### config.mk
export PLATFORM = ihp-sg13g2
export DESIGN_NAME = temp_scan_flat
export DESIGN_NICKNAME = d
export VERILOG_FILES = /design/src/rtl/temp_scan_if.sv /design/src/rtl/temp_scan.sv /design/src/flat_wrapper.sv
export SDC_FILE = /design/constraint.sdc
export NUM_CORES = 1
export LEC_CHECK = 0
export BUFFER_PORTS_ARGS = -buffer_cell sg13g2_buf_2
export CORE_UTILIZATION = 64
export CTS_CLUSTER_SIZE = 5
export DETAILED_ROUTE_END_ITERATION = 10
export GPL_ROUTABILITY_DRIVEN = 0
export PLACE_DENSITY = 0.92
export REMOVE_ABC_BUFFERS = 1
export SLEW_MARGIN = 20
export SYNTH_ARGS = -nofsm -noshare
export SYNTH_HDL_FRONTEND = slang
export SYNTH_SLANG_ARGS = --single-unit
### constraint.sdc
create_clock -name clk -period 3.1 [get_ports clk]
set_input_delay 0.62 -clock clk [delete_from_list [all_inputs] [get_ports clk]]
set_output_delay 0.62 -clock clk [all_outputs]
set_load 0.005 [all_outputs]
### src/rtl/temp_scan_if.sv
// temp_scan_if: bundles the scan-control, threshold, readback and ADC serial
// signals of temp_scan.
//   slave  : the scanner side (temp_scan).
//   master : the controlling / ADC side (system logic or a testbench).
// Inputs to the scanner : en, hi_thr, lo_thr, sel, dout
// Outputs of the scanner: cs, sclk, din, dataout, valid, ch_id, busy, r, g
interface temp_scan_if #(
   parameter int DW = 10
);
   logic          en;
   logic [DW-1:0] hi_thr;
   logic [DW-1:0] lo_thr;
   logic [2:0]    sel;
   logic          dout;
   logic          cs;
   logic          sclk;
   logic          din;
   logic [DW-1:0] dataout;
   logic          valid;
   logic [2:0]    ch_id;
   logic          busy;
   logic          r;
   logic          g;

   modport slave (
      input  en, hi_thr, lo_thr, sel, dout,
      output cs, sclk, din, dataout, valid, ch_id, busy, r, g
   );

   modport master (
      output en, hi_thr, lo_thr, sel, dout,
      input  cs, sclk, din, dataout, valid, ch_id, busy, r, g
   );
endinterface

### src/rtl/temp_scan.sv
// temp_scan: round-robin temperature scanner for an NCH-channel SPI ADC.
// Each frame selects one channel (start bit, 3-bit address, null bit, DW
// data bits), stores the sample in a per-channel register file and runs an
// over-temperature alarm with hysteresis (set above hi_thr, clear when every
// channel is below lo_thr).
// Ports:
//   clk  - system clock, rising edge
//   rst  - asynchronous active-low reset
//   bus  - temp_scan_if.slave: en/hi_thr/lo_thr/sel/dout in,
//          cs/sclk/din/dataout/valid/ch_id/busy/r/g out
module temp_scan #(
   parameter int NCH    = 4,
   parameter int DW     = 10,
   parameter int CLKDIV = 4
) (
   input  logic       clk,
   input  logic       rst,
   temp_scan_if.slave bus
);

   localparam int NPER = 5 + DW;               // sclk periods per frame
   localparam int CW   = $clog2(4 * CLKDIV);   // wide enough for the GAP count
   localparam int PW   = $clog2(NPER);

   localparam logic [CW-1:0] HALF_LAST = CW'(CLKDIV - 1);
   localparam logic [CW-1:0] GAP_LAST  = CW'(4 * CLKDIV - 1);
   localparam logic [PW-1:0] PER_LAST  = PW'(NPER - 1);
   localparam logic [PW-1:0] PER_NULL  = PW'(4);
   localparam logic [2:0]    CH_LAST   = 3'(NCH - 1);
   localparam logic [7:0]    CH_MASK   = 8'((1 << NCH) - 1);
   localparam logic [3:0]    NCH_W     = 4'(NCH);

   typedef enum logic [2:0] {
      IDLE  = 3'd0,
      SETUP = 3'd1,
      SHIFT = 3'd2,
      HOLD  = 3'd3,
      GAP   = 3'd4
   } state_t;

   state_t        state_q;
   logic [CW-1:0] cnt_q;
   logic [PW-1:0] per_q;      // current sclk period, 0-based
   logic [2:0]    ptr_q;      // channel addressed by the current/next frame
   logic [DW-1:0] sh_q;
   logic [DW-1:0] last_q;     // sample stored at the most recent valid
   logic [DW-1:0] rf_q [8];   // entries >= NCH are never written and stay 0
   logic [7:0]    sampled_q;
   logic          cs_q;
   logic          sclk_q;
   logic          din_q;
   logic          valid_q;
   logic [2:0]    ch_id_q;
   logic          busy_q;
   logic          r_q;
   logic          g_q;

   logic          all_lo_s;
   logic          set_s;
   logic          r_d;
   logic          g_d;

   // Command bit driven during a given 0-based sclk period: start, address MSB first, then zeros.
   function automatic logic din_bit(input logic [PW-1:0] per, input logic [2:0] addr);
      logic b;
      case (per)
         PW'(0):  b = 1'b1;
         PW'(1):  b = addr[2];
         PW'(2):  b = addr[1];
         PW'(3):  b = addr[0];
         default: b = 1'b0;
      endcase
      return b;
   endfunction

   // Alarm next-state: evaluated only on the cycle valid is high, so threshold edits wait for the next sample.
   always_comb begin
      all_lo_s = 1'b1;
      for (int i = 0; i < NCH; i++) begin
         if (rf_q[i] >= bus.lo_thr) begin
            all_lo_s = 1'b0;
         end else begin
            all_lo_s = all_lo_s;
         end
      end
      set_s = (last_q > bus.hi_thr);
      r_d   = r_q;
      if (valid_q) begin
         if (set_s) begin
            r_d = 1'b1;              // set wins over clear
         end else if (all_lo_s) begin
            r_d = 1'b0;
         end else begin
            r_d = r_q;
         end
      end else begin
         r_d = r_q;
      end
      g_d = ((sampled_q | ~CH_MASK) == 8'hFF) & ~r_d;
   end

   // Frame sequencer, SPI pins, sample capture, register file and alarm registers.
   always_ff @(posedge clk or negedge rst) begin
      if (!rst) begin
         state_q   <= IDLE;
         cnt_q     <= '0;
         per_q     <= '0;
         ptr_q     <= 3'd0;
         sh_q      <= '0;
         last_q    <= '0;
         for (int i = 0; i < 8; i++) begin
            rf_q[i] <= '0;
         end
         sampled_q <= 8'h00;
         cs_q      <= 1'b1;
         sclk_q    <= 1'b0;
         din_q     <= 1'b0;
         valid_q   <= 1'b0;
         ch_id_q   <= 3'd0;
         busy_q    <= 1'b0;
         r_q       <= 1'b0;
         g_q       <= 1'b0;
      end else begin
         valid_q <= 1'b0;
         r_q     <= r_d;
         g_q     <= g_d;
         case (state_q)
            IDLE: begin
               cnt_q  <= '0;
               sclk_q <= 1'b0;
               din_q  <= 1'b0;
               if (bus.en) begin
                  state_q <= SETUP;
                  cs_q    <= 1'b0;
                  busy_q  <= 1'b1;
               end else begin
                  cs_q   <= 1'b1;
                  busy_q <= 1'b0;
               end
            end
            SETUP: begin
               if (cnt_q == HALF_LAST) begin
                  state_q <= SHIFT;
                  cnt_q   <= '0;
                  per_q   <= '0;
                  din_q   <= din_bit(PW'(0), ptr_q);
               end else begin
                  cnt_q <= cnt_q + 1'b1;
               end
            end
            SHIFT: begin
               if (cnt_q == HALF_LAST) begin
                  cnt_q <= '0;
                  if (!sclk_q) begin
                     // Rising sclk: the null period is skipped, data periods shift in MSB first.
                     sclk_q <= 1'b1;
                     if (per_q > PER_NULL) begin
                        sh_q <= {sh_q[DW-2:0], bus.dout};
                     end else begin
                        sh_q <= sh_q;
                     end
                  end else begin
                     // Falling sclk: din only moves here, while sclk is low.
                     sclk_q <= 1'b0;
                     if (per_q == PER_LAST) begin
                        state_q <= HOLD;
                        din_q   <= 1'b0;
                     end else begin
                        per_q <= per_q + 1'b1;
                        din_q <= din_bit(per_q + 1'b1, ptr_q);
                     end
                  end
               end else begin
                  cnt_q <= cnt_q + 1'b1;
               end
            end
            HOLD: begin
               if (cnt_q == '0) begin
                  rf_q[ptr_q]      <= sh_q;
                  last_q           <= sh_q;
                  sampled_q[ptr_q] <= 1'b1;
                  ch_id_q          <= ptr_q;
                  valid_q          <= 1'b1;
                  ptr_q            <= (ptr_q == CH_LAST) ? 3'd0 : ptr_q + 3'd1;
               end else begin
                  ptr_q <= ptr_q;
               end
               if (cnt_q == HALF_LAST) begin
                  state_q <= GAP;
                  cs_q    <= 1'b1;
                  cnt_q   <= '0;
               end else begin
                  cnt_q <= cnt_q + 1'b1;
               end
            end
            GAP: begin
               if (cnt_q == GAP_LAST) begin
                  cnt_q <= '0;
                  if (bus.en) begin
                     state_q <= SETUP;
                     cs_q    <= 1'b0;
                  end else begin
                     state_q <= IDLE;
                     busy_q  <= 1'b0;
                  end
               end else begin
                  cnt_q <= cnt_q + 1'b1;
               end
            end
            default: begin
               state_q <= IDLE;
               cs_q    <= 1'b1;
               sclk_q  <= 1'b0;
               din_q   <= 1'b0;
               busy_q  <= 1'b0;
               cnt_q   <= '0;
            end
         endcase
      end
   end

   assign bus.cs      = cs_q;
   assign bus.sclk    = sclk_q;
   assign bus.din     = din_q;
   assign bus.valid   = valid_q;
   assign bus.ch_id   = ch_id_q;
   assign bus.busy    = busy_q;
   assign bus.r       = r_q;
   assign bus.g       = g_q;
   // Readback of unimplemented channels returns zero.
   assign bus.dataout = ({1'b0, bus.sel} < NCH_W) ? rf_q[bus.sel] : '0;

endmodule

### src/flat_wrapper.sv
// flat-port wrapper written by rule: the top's interface ports become plain ports
module temp_scan_flat 
#(
   parameter int NCH    = 4,
   parameter int DW     = 10,
   parameter int CLKDIV = 4
)
  (clk, rst, bus_en, bus_hi_thr, bus_lo_thr, bus_sel, bus_dout, bus_cs, bus_sclk, bus_din, bus_dataout, bus_valid, bus_ch_id, bus_busy, bus_r, bus_g);
  temp_scan_if #(.DW(DW)) bus_i ();
  input  logic clk;
  input  logic rst;
  input wire logic [$bits(bus_i.en)-1:0] bus_en;
  input wire logic [$bits(bus_i.hi_thr)-1:0] bus_hi_thr;
  input wire logic [$bits(bus_i.lo_thr)-1:0] bus_lo_thr;
  input wire logic [$bits(bus_i.sel)-1:0] bus_sel;
  input wire logic [$bits(bus_i.dout)-1:0] bus_dout;
  output wire logic [$bits(bus_i.cs)-1:0] bus_cs;
  output wire logic [$bits(bus_i.sclk)-1:0] bus_sclk;
  output wire logic [$bits(bus_i.din)-1:0] bus_din;
  output wire logic [$bits(bus_i.dataout)-1:0] bus_dataout;
  output wire logic [$bits(bus_i.valid)-1:0] bus_valid;
  output wire logic [$bits(bus_i.ch_id)-1:0] bus_ch_id;
  output wire logic [$bits(bus_i.busy)-1:0] bus_busy;
  output wire logic [$bits(bus_i.r)-1:0] bus_r;
  output wire logic [$bits(bus_i.g)-1:0] bus_g;
  assign bus_i.en = bus_en;
  assign bus_i.hi_thr = bus_hi_thr;
  assign bus_i.lo_thr = bus_lo_thr;
  assign bus_i.sel = bus_sel;
  assign bus_i.dout = bus_dout;
  assign bus_cs = bus_i.cs;
  assign bus_sclk = bus_i.sclk;
  assign bus_din = bus_i.din;
  assign bus_dataout = bus_i.dataout;
  assign bus_valid = bus_i.valid;
  assign bus_ch_id = bus_i.ch_id;
  assign bus_busy = bus_i.busy;
  assign bus_r = bus_i.r;
  assign bus_g = bus_i.g;
  temp_scan #(.NCH(NCH), .DW(DW), .CLKDIV(CLKDIV)) u_core (.clk(clk), .rst(rst), .bus(bus_i));
endmodule
==> run_results.csv <==
group,metric,value,unit
worst_setup_path,reg2reg_from,"u_core.cnt_q[2]",
die,io_pins,47,
placement,dpl_worst_slack,0.999,ns
sta,min_period_over_period,67.8,%
sta,layout_min_cycle_time,2.10,ns
sta,slew_headroom,85.9,%
die,std_cell_rows,31,
die,die_width,154,um
sta,max_freq,476,MHz
global_routing,grt_overflow_total,0,
worst_hold_path,hp-start,"u_core.sampled_q[2]",
worst_setup_path,start_kind,"input port",
clock_network,postCtsSetupBuffers,0,
worst_setup_path,cp.arrival,1.48,ns
global_routing,grt_usage,9.58,%
detailed_routing,routedWlPerCell,27.9,um
clock_network,cts_tree,"built",
run,cap_violations,0,
die,nWellTaps,0,
layout,area_growth,8.20,%
sta,rsz0062_at_grt,"no",
worst_setup_path,required,2.48,ns
worst_setup_path,worstSetupEndpointType,"output pin",
detailed_routing,drtIter0Drc,299,
layout,layout-drive-gt1-share,11.7,%
sta,hold_violations,0,
clock_network,clk_path_buf_depth,2,
detailed_routing,via_count,4064,
detailed_routing,first_pass_iters,4,
worst_hold_path,hold_depth,1,
synthesis,yosysWarnings,1,
placement,port_buffers,46,
detailed_routing,wl_metal4,962,um
die,fp.dieH,154,um
placement,hpwl,12300,um
sta,tightestPinTransition,0.353,ns
detailed_routing,drc,0,
clock_network,cts_inserted_buffers,17,
sta,whs,0.306,ns
layout,num-nets-final,604,
die,die_area,0.0237,sq mm
clock_network,clock_latency,0.33,ns
synthesis,synthDistinctLibCells,33,
sta,skew,0.00535,ns
sta,slew_viol_final,0,
synthesis,synthFlopType,"dfrbpq_1",
detailed_routing,dr_wl_metal3,7210,um
clock_network,root_buffer,"buf_4",
die,core,0.0139,sq mm
worst_hold_path,hold_path_class,"flip-flop to flip-flop",
synthesis,synth.largest_area_cell,"dfrbpq_1",
clock_network,cts.sinks,88,
worst_setup_path,crit_path_max_fanout,6,
pwr,ir_worst_vdd,3.44,mV
synthesis,ys_ff_latch,88,
layout,fill_cells,601,
detailed_routing,route.layer.metal2.wl,8080,um
run_status,violations,"max-fanout violations",
global_routing,grt_first_pass_wirelength,26400,um
worst_setup_path,r2r_cells,7,
worst_setup_path,path_class,"input port to output pin",
sta,tns,0,ns
detailed_routing,wl,16300,um
global_routing,grt_max_degree,17,
clock_network,htree_levels,4,
pwr,total_power,0.00300,W
detailed_routing,via_per_inst,6.97,
global_routing,antenna_found_initial,0,
worst_setup_path,worstSetupStartpoint,"bus_sel[0]",
synthesis,synth_cells,521,
layout,antenna_cells,0,
pwr,p_leak,320,nW
synthesis,synth_seq_area_share,47.6,%
synthesis,synth_top_area_share,47.6,%
clock_network,post_cts_resize_count,0,
synthesis,avgSynthCellArea,17.4,sq um
sta,setup_viol,0,
clock_network,holdBufCountCts,0,
run_status,status,"finished, violations left",
global_routing,grt_pass1_vias,4084,
clock_network,path_clk_slew,0.03,ns
synthesis,netlist_area,0.00905,sq mm
sta,setup_ws,0.997,ns
pwr,powerDensity,306,mW/mm^2
detailed_routing,ant_nets,0,
die,start_util,65.2,%
synthesis,yosys-top-cells-area,"dfrbpq_1 (48%), mux2_1 (11%), o21ai_1 (4.9%), mux4_1 (4.2%), nand2b_1 (3.7%)",
sta,drv_fanout,1,
power breakdown:
| part | total, W | switching, W | internal [W] |
|---|---|---|---|
| Combinational | 0.000484 | 0.000250 | 0.000234 |
| Sequential | 0.00183 | 0.0000951 | 0.00174 |
| Clock | 0.000680 | 0.000284 | 0.000396 |
metrics by stage:
stage                     util [%]  std cells  cell area [sq um]
final                         70.5        583               9790
after global routing          70.5        583               9790
after CTS                     70.5        583               9790
after detailed placement      67.4        558               9360
after global placement        67.4        558               9360
after floorplan                  -        482               8720
per-layer routing:
metal	share of wire [%]	global-route usage (%)	up-vias
Metal4	5.9	0.232	3
Metal2	50	24.3	1874
Metal3	44	14.9	184
Metal1	-	-	2003
Metal5	0.12	0	-
area by class of cell:
type | instances | area, sq um | share of cell area (%)
flip-flops and latches | 88 | 4310 | 44.0
clock buffers | 17 | 392 | 4.00
clock inverters | 8 | 43.5 | 0.445
repair buffers | 76 | 635 | 6.48
inverters | 34 | 185 | 1.89
multi-input cells | 360 | 4230 | 43.2
synth_stat cells (9+ instances only):
cell type / n
a221oi_1: 9
nor3_1: 14
nand2b_1: 37
nor2_1: 15
mux2_1: 54
nor2b_1: 31
o21ai_1: 49
a21oi_1: 23
nand3_1: 13
nand4_1: 11
inv_1: 34
dfrbpq_1: 88
buf_1: 31
mux4_1: 10
nand2_1: 34
xnor2_1: 10
cells by family after synthesis:
logic type	Yosys count	share of synthesized area, %
simple gates	187	18.9
compound gates	93	10.2
xor+xnor	16	2.57
mux	64	15.0
buf+inv	73	5.67
flops	88	47.6
registers in the layout, summed over array words and instances (netlist names), 3 cells and up:
name	cells
u_core.bus.ch_id	3
u_core.per_q	4
u_core.cnt_q	4
u_core.rf_q	40
u_core.last_q	10
u_core.sampled_q	4
u_core.sh_q	10
u_core.ptr_q	3
u_core.state_q	3
final timing paths:
kind,slack [ns],end
worst max-delay path,1.0,bus_dataout[7]
worst max register to register,1.23,u_core.rf_q[62]
worst min-delay path,0.31,u_core.sampled_q[2]
min in group asynchronous,0.50,u_core.bus.busy
max in group asynchronous,1.83,u_core.sh_q[4]
worst min register to register,0.31,u_core.sampled_q[2]
worst max-delay path, stage by stage:
cell     delay [ns]
buf_2          0.13
buf_1          0.28
mux4_1         0.29
nor2b_1        0.08
buf_2          0.08
layout by cell type, fill, tap and decap left out:
cell       n
a21o_1     5
a21oi_1   23
a221oi_1   9
a22oi_1    7
and2_1     7
and3_1     1
and4_1     1
buf_1     30
buf_2     46
buf_4      1
buf_8     16
dfrbpq_1  88
inv_1     42
mux2_1    54
mux4_1    10
nand2_1   34
nand2b_1  37
nand3_1   13
nand3b_1   3
nand4_1   11
nor2_1    15
nor2b_1   31
nor2b_2    1
nor3_1    14
nor3_2     3
nor4_1     5
nor4_2     1
o21ai_1   49
or2_1      6
or3_1      3
or4_1      1
xnor2_1   10
xor2_1     6
(Power assumes the default switching activity.)
